$ cat config.mk
export PLATFORM = asap7
export DESIGN_NAME = usb_fx2_fifo_bridge
export DESIGN_NICKNAME = d
export VERILOG_FILES = /design/src/rtl/usb_fx2_fifo_bridge.sv
export SDC_FILE = /design/constraint.sdc
export NUM_CORES = 1
export LEC_CHECK = 0
export ABC_CLOCK_PERIOD_IN_PS = 287
export BUFFER_PORTS_ARGS = -buffer_cell BUFx2_ASAP7_75t_R
export CAP_MARGIN = 20
export CORE_UTILIZATION = 45
export CORNER = BC
export CTS_CLUSTER_DIAMETER = 30
export DETAILED_ROUTE_END_ITERATION = 16
export GPL_ROUTABILITY_DRIVEN = 0
export PLACE_DENSITY = 0.68
export SYNTH_ARGS = -nofsm -noshare
export SYNTH_HDL_FRONTEND = slang
export SYNTH_SLANG_ARGS = --single-unit
$ cat constraint.sdc
# times in ps, capacitances in fF
create_clock -name i_ifclk -period 287 [get_ports i_ifclk]
set_input_delay 71.75 -clock i_ifclk [delete_from_list [all_inputs] [get_ports i_ifclk]]
set_output_delay 71.75 -clock i_ifclk [all_outputs]
set_load 5 [all_outputs]
$ cat src/rtl/usb_fx2_fifo_bridge.sv
// FX2 slave-FIFO bridge: OUT endpoint bursts to an RX stream, TX cache packets to the IN endpoint.
// The shared FD bus is arbitrated by one FSM, and every bus direction change passes through TURN.
module usb_fx2_fifo_bridge #(
  parameter int                   DATA_W     = 16,
  parameter int                   ADDR_W     = 9,
  parameter int                   FIFOADR_W  = 2,
  parameter logic [FIFOADR_W-1:0] RD_FIFOADR = 2'b00,
  parameter logic [FIFOADR_W-1:0] WR_FIFOADR = 2'b10,
  parameter int                   PKT_WORDS  = 256,
  parameter int                   TURN_CYC   = 2
) (
  input  logic                 i_ifclk,
  input  logic                 i_rst,
  input  logic                 i_f_empty,
  input  logic                 i_f_full,
  input  logic [DATA_W-1:0]    i_rdata,
  output logic                 o_sloe,
  output logic                 o_slrd,
  output logic                 o_slwr,
  output logic                 o_wen,
  output logic [DATA_W-1:0]    o_wdata,
  output logic                 o_pkend,
  output logic [FIFOADR_W-1:0] o_fifoaddr,
  output logic                 o_rx_vd,
  output logic [DATA_W-1:0]    o_rx_data,
  output logic                 o_rx_sop,
  output logic                 o_rx_eop,
  input  logic                 i_rx_ready,
  input  logic                 i_tx_req,
  input  logic [ADDR_W:0]      i_tx_len,
  output logic                 o_tx_busy,
  output logic                 o_tx_done,
  output logic [ADDR_W-1:0]    o_tx_addr,
  input  logic [DATA_W-1:0]    i_tx_data
);

  localparam int CNT_W = ADDR_W + 1;
  localparam int RXC_W = $clog2(PKT_WORDS + 1);

  typedef enum logic [2:0] {
    S_IDLE, S_RX_OE, S_RX_RD, S_TURN, S_TX_PRE, S_TX_WR, S_TX_END
  } state_t;

  state_t              r_state, w_next;
  logic                r_tx_busy, r_tx_done;
  logic [CNT_W-1:0]    r_tx_len, r_issued, r_sent;
  logic [RXC_W-1:0]    r_rx_cnt;
  logic [2:0]          r_turn_cnt;
  logic [ADDR_W-1:0]   r_tx_addr;
  logic                r_pend, r_wptr, r_rptr;
  logic [1:0]          r_buf_cnt;
  logic [DATA_W-1:0]   r_buf [2];

  logic                w_tx_pend, w_rx_end, w_need_pkend, w_tx_act;
  logic                w_slrd, w_slwr, w_issue;
  logic [1:0]          w_occ;

  assign w_tx_pend    = r_tx_busy | i_tx_req;
  assign w_rx_end     = i_f_empty | (r_rx_cnt == RXC_W'(PKT_WORDS)) | r_tx_busy;
  assign w_need_pkend = (r_tx_len == '0) | ((r_tx_len % CNT_W'(PKT_WORDS)) != '0);
  assign w_tx_act     = (r_state == S_TX_PRE) | (r_state == S_TX_WR) | (r_state == S_TX_END);
  // Words held or in flight from the cache; a new read is issued only if it will have a slot.
  assign w_occ        = r_buf_cnt + {1'b0, r_pend};

  always_comb begin
    w_next     = r_state;
    o_sloe     = 1'b0;
    o_wen      = 1'b0;
    w_slrd     = 1'b0;
    w_slwr     = 1'b0;
    w_issue    = 1'b0;
    o_pkend    = 1'b0;
    o_rx_eop   = 1'b0;
    o_fifoaddr = RD_FIFOADR;
    case (r_state)
      S_IDLE: begin
        if (w_tx_pend)       w_next = S_TURN;
        else if (!i_f_empty) w_next = S_RX_OE;
      end
      S_RX_OE: begin
        o_sloe = 1'b1;
        w_next = S_RX_RD;
      end
      S_RX_RD: begin
        o_sloe = 1'b1;
        if (w_rx_end) begin
          o_rx_eop = 1'b1;
          w_next   = r_tx_busy ? S_TURN : S_IDLE;
        end else begin
          w_slrd = i_rx_ready;
        end
      end
      S_TURN: begin
        if (r_turn_cnt == 3'(TURN_CYC - 1)) w_next = r_tx_busy ? S_TX_PRE : S_IDLE;
      end
      S_TX_PRE: begin
        o_wen      = 1'b1;
        o_fifoaddr = WR_FIFOADR;
        w_issue    = (r_tx_len != '0);
        w_next     = S_TX_WR;
      end
      S_TX_WR: begin
        o_wen      = 1'b1;
        o_fifoaddr = WR_FIFOADR;
        w_slwr     = !i_f_full && (r_buf_cnt != 2'd0);
        w_issue    = (r_issued != r_tx_len) && (w_occ <= 2'd1 + {1'b0, w_slwr});
        if ((r_sent == r_tx_len) || (w_slwr && (r_sent + CNT_W'(1) == r_tx_len)))
          w_next = S_TX_END;
      end
      S_TX_END: begin
        o_wen      = 1'b1;
        o_fifoaddr = WR_FIFOADR;
        if (!w_need_pkend || !i_f_full) begin
          o_pkend = w_need_pkend;
          w_next  = S_TURN;
        end
      end
      default: w_next = S_IDLE;
    endcase
  end

  always_ff @(posedge i_ifclk or posedge i_rst) begin
    if (i_rst) begin
      r_state    <= S_IDLE;
      r_tx_busy  <= 1'b0;
      r_tx_done  <= 1'b0;
      r_tx_len   <= '0;
      r_rx_cnt   <= '0;
      r_turn_cnt <= '0;
      r_tx_addr  <= '0;
      r_issued   <= '0;
      r_sent     <= '0;
      r_pend     <= 1'b0;
      r_wptr     <= 1'b0;
      r_rptr     <= 1'b0;
      r_buf_cnt  <= 2'd0;
    end else begin
      r_state   <= w_next;
      r_tx_done <= 1'b0;
      if (r_state == S_TX_END && w_next == S_TURN) begin
        r_tx_done <= 1'b1;
        r_tx_busy <= 1'b0;
      end else if (i_tx_req && !r_tx_busy) begin
        r_tx_busy <= 1'b1;
        r_tx_len  <= i_tx_len;
      end

      if (r_state == S_RX_OE)  r_rx_cnt <= '0;
      else if (w_slrd)         r_rx_cnt <= r_rx_cnt + RXC_W'(1);

      r_turn_cnt <= (r_state == S_TURN) ? r_turn_cnt + 3'd1 : 3'd0;

      if (w_tx_act) begin
        r_pend    <= w_issue;
        r_buf_cnt <= r_buf_cnt + {1'b0, r_pend} - {1'b0, w_slwr};
        if (r_pend) r_wptr <= ~r_wptr;
        if (w_slwr) begin
          r_rptr <= ~r_rptr;
          r_sent <= r_sent + CNT_W'(1);
        end
        if (w_issue) begin
          r_tx_addr <= r_tx_addr + ADDR_W'(1);
          r_issued  <= r_issued + CNT_W'(1);
        end
      end else begin
        r_pend    <= 1'b0;
        r_buf_cnt <= 2'd0;
        r_wptr    <= 1'b0;
        r_rptr    <= 1'b0;
        r_sent    <= '0;
        r_issued  <= '0;
        r_tx_addr <= '0;
      end
    end
  end

  // Cache read data lands one cycle after its address was presented.
  always_ff @(posedge i_ifclk) begin
    if (r_pend) r_buf[r_wptr] <= i_tx_data;
  end

  assign o_slrd    = w_slrd;
  assign o_slwr    = w_slwr;
  assign o_wdata   = r_buf[r_rptr];
  assign o_rx_vd   = w_slrd;
  assign o_rx_data = i_rdata;
  assign o_rx_sop  = w_slrd & (r_rx_cnt == '0);
  assign o_tx_busy = r_tx_busy;
  assign o_tx_done = r_tx_done;
  assign o_tx_addr = r_tx_addr;

endmodule

==> impl_results.md <==
* Outcome: completed
* Num Clock Sinks at 93
* Crit path max-delay cell type: DFFASRHQNx1
* WL M4 at 111 um
* Post-Route Setup TNS at 0 ps
* Max clock buf depth at 2
* Average size of a mapped cell at between 0.1 and 0.15 um2
* FP Rows at 47
* Antenna cells at 0
* Crit-path cells: BUFx3 -> OR3x2 -> NOR3x2 -> AND4x1 -> BUFx2
* Hold Crit Class: input port to flop
* Total Routing Usage GR at 0.0794
* Clock transition at path regs at between 20 and 25 ps
* Layout Nets at ~720
* DIE WIDTH at between 10 and 15 um
* DR iter-0 viols at between 150 and 200
* CTS tree: done
* Ys flop type: DFFASRHQNx1
* Synth Instances at ~530
* CTS Hold Bufs at 0
* Non-filler cells, final at 769
* Placed cell count at about 720
* Yosys warns at 1
* Pre-CTS WS at around 26 ps
* Synthesized area at roughly 75 um2
* Area of the core at around 160 um2
* Tightest Pin Transition at between 150 and 200 ps
* Antenna Nets Post-Route at 0
* Clock Skews at roughly 3.8 ps
* Via-to-Cell Ratio at 6.78
* Dpl hpwl at 1020 um
* Final hold violation count at 0
* IO Pins at 101
* Layout cell share with drive strength beyond 1 at 0.390
* Final Max Tran Viols at 0
* Critical path startpoint category: flop
* Clk Latency, worst-skew pair at 50 ps
* P per Cell Area at 21700 nW/um2
* Root Buffer Master: BUFx4
* Crit. End Element: output pin
* Post-route DRC at 0
* Syn-to-layout area delta at 17.9%
* Leakage at just over 50 nW
* WP data arrival at between 200 and 250 ps
* Synthesis-stage register bit count at between 90 and 100
* Yosys cell types at 37
* Post-DP Area at 83.3 um2
* Final setup fails at 0
* WL M3 at between 700 and 800 um
* Async set-or-reset flop fraction in the synthesized netlist at 0.656
* Crit-path max FO at 7
* H-Tree Depth at 3
* Worst slew margin at 0.517
* Vias in the first global route at just under 5000
* Initial Util at 0.461
* First-pass GRT wire length at between 2000 and 2500 um
* Buffers on Ports at 67
* Die Span Y at roughly 15 um
* Tcrit/Tclk final at 0.974
* WL final at 1440 um
* Setup slack after layout at 7.32 ps
* Max-cap violations at 0
* Unrepaired setup endpoints after global routing: yes
* Crit Path Class: flop to output pin
* 1st-pass router iterations at 4
* F_max at ~3600 MHz
* Fill count at 874
* Die area at 223 um2
* Fin area at between 80 and 90 um2
* Via count at approximately 5200
* Sequential-to-total area share from yosys stat at 0.432
* Drt wl/cell at 1.88 um
* Worst EP required at ~220 ps
* CP peak stage delay at 47 ps
* Largest net degree at the start of global routing at 62
* GR Overflow Total at 0
* Period minus WS final at about 280 ps
* IR drop worst, VDD at 5.17 mV
* M2 WL at between 500 and 600 um
* Total CTS buffers at 9
-- placed cells by master, fill, tap and decap left out, types with 4 or more instances in the layout --
master and instances:
OR4x1 12, OR2x2 11, INVx1 32, OAI21x1 24, AND3x1 18, OR3x1 26, XOR2x2 24, NOR2x1 37
AND4x1 11, XNOR2x2 15, NAND2x1 19, BUFx3 47, OA211x2 14, DFFHQNx1 32, TIEHIx1 61, BUFx4 10
OA21x2 23, BUFx2 66, AND2x2 34, AOI21x1 20, AO21x1 46, DFFASRHQNx1 61, OR5x1 4
-- registers in the layout (all words and copies together), names as in the netlist --
name and count:
r_wptr 1, r_issued 10, r_turn_cnt 3, r_pend 1
r_tx_len 10, r_buf 32, r_sent 10, r_rptr 1
r_buf_cnt 2, r_rx_cnt 9, o_tx_done 1, r_state 3
o_tx_addr 9, o_tx_busy 1
-- critical path, delay by kind of cell (launching register included) --
kind	cells	cell delay (ps)
buf+inv	2	41
simple gates	3	68
flops	1	47
-- synth_stat cells, types with 11 or more instances --
library cell	number	area share
OAI21x1	24	0.037
AOI21x1	20	0.031
DFFASRHQNx1	61	0.31
NOR2x1	37	0.043
AND4x1	11	0.015
XOR2x2	24	0.051
AND2x2	34	0.040
OR3x1	27	0.031
AND3x1	19	0.022
OR2x2	11	0.013
OA21x2	23	0.031
DFFHQNx1	32	0.12
BUFx2	40	0.039
OR4x1	12	0.016
INVx1	33	0.019
AO21x1	46	0.054
NAND2x1	19	0.022
XNOR2x2	15	0.032
OA211x2	14	0.022
-- worst paths after layout --
kind	startpoint	to	slack, ps	depth (start not counted)
worst max-delay path	r_state[1]$_DFF_PP0_	o_rx_sop	7	5
worst min-delay path	i_tx_data[0]	r_buf[1][0]$_DFFE_PP_	33	2
worst max register to register	r_tx_len[7]$_DFFE_PP0P_	o_tx_addr[0]$_DFFE_PP0P_	34	8
worst min register to register	r_issued[8]$_DFFE_PP0P_	r_issued[8]$_DFFE_PP0P_	44	1
max in group asynchronous	i_rst	r_state[2]$_DFF_PP0_	190	3
min in group asynchronous	i_rst	r_sent[7]$_DFFE_PP0P_	56	3
-- where the power goes --
group / switching, mW / internal [mW] / leakage, nW
Combinational: 0.439 / 0.484 / 37.0
Clock: 0.186 / 0.187 / 2.00
Sequential: 0.0830 / 0.542 / 11.5
Total: 0.707 / 1.21 / 50.5
-- cells by family after synthesis --
kind of cell           count (synthesis)  synth area share
AND/OR/NAND/NOR                      183             0.225
AO/OA/AOI/OAI                        134             0.188
flip-flops                            93             0.432
buffers and inverters                 82            0.0706
XOR/XNOR                              39            0.0832
other                                  2           0.00116
-- metal layers --
layer | GRT usage | vias up | share of wire
M1 | - | 1999 | -
M2 | 0.179 | 2874 | 0.38
M3 | 0.154 | 256 | 0.49
M4 | 0.0191 | 83 | 0.077
M5 | 0.0367 | 2 | 0.051
M6 | 0.000570 | 0 | 0
M7 | 0 | - | 0
-- area by class of cell --
type,count,area (um2),area share
well taps,94,2.74,0.0309
repair buffers,114,9.07,0.102
flip-flops and latches,93,32.5,0.366
clock buffers,12,1.90,0.0214
tie cells,62,2.71,0.0306
clock inverters,4,0.612,0.00691
multi-input cells,356,37.6,0.424
inverters,34,1.53,0.0173
-- stage by stage --
| stage | total power [mW] | utilization | hold WS (ps) |
|---|---|---|---|
| CTS | 1.86 | 0.533 | 31.9 |
| global route | 1.98 | 0.543 | 31.1 |
| detailed placement | 1.48 | 0.511 | 44.6 |
| global placement | 1.47 | 0.511 | 43.7 |
| finish | 1.92 | 0.543 | 33.5 |
| floorplan | 1.37 | - | 41.7 |
-- repair_timing --
item                       in CTS  in global routing
pin swaps                       1                  2
resized for setup               1                  5
hold endpoints to repair        0                  0
setup endpoints to repair       4                  3
setup buffers                  12                 17
(Power assumes the default switching activity.)
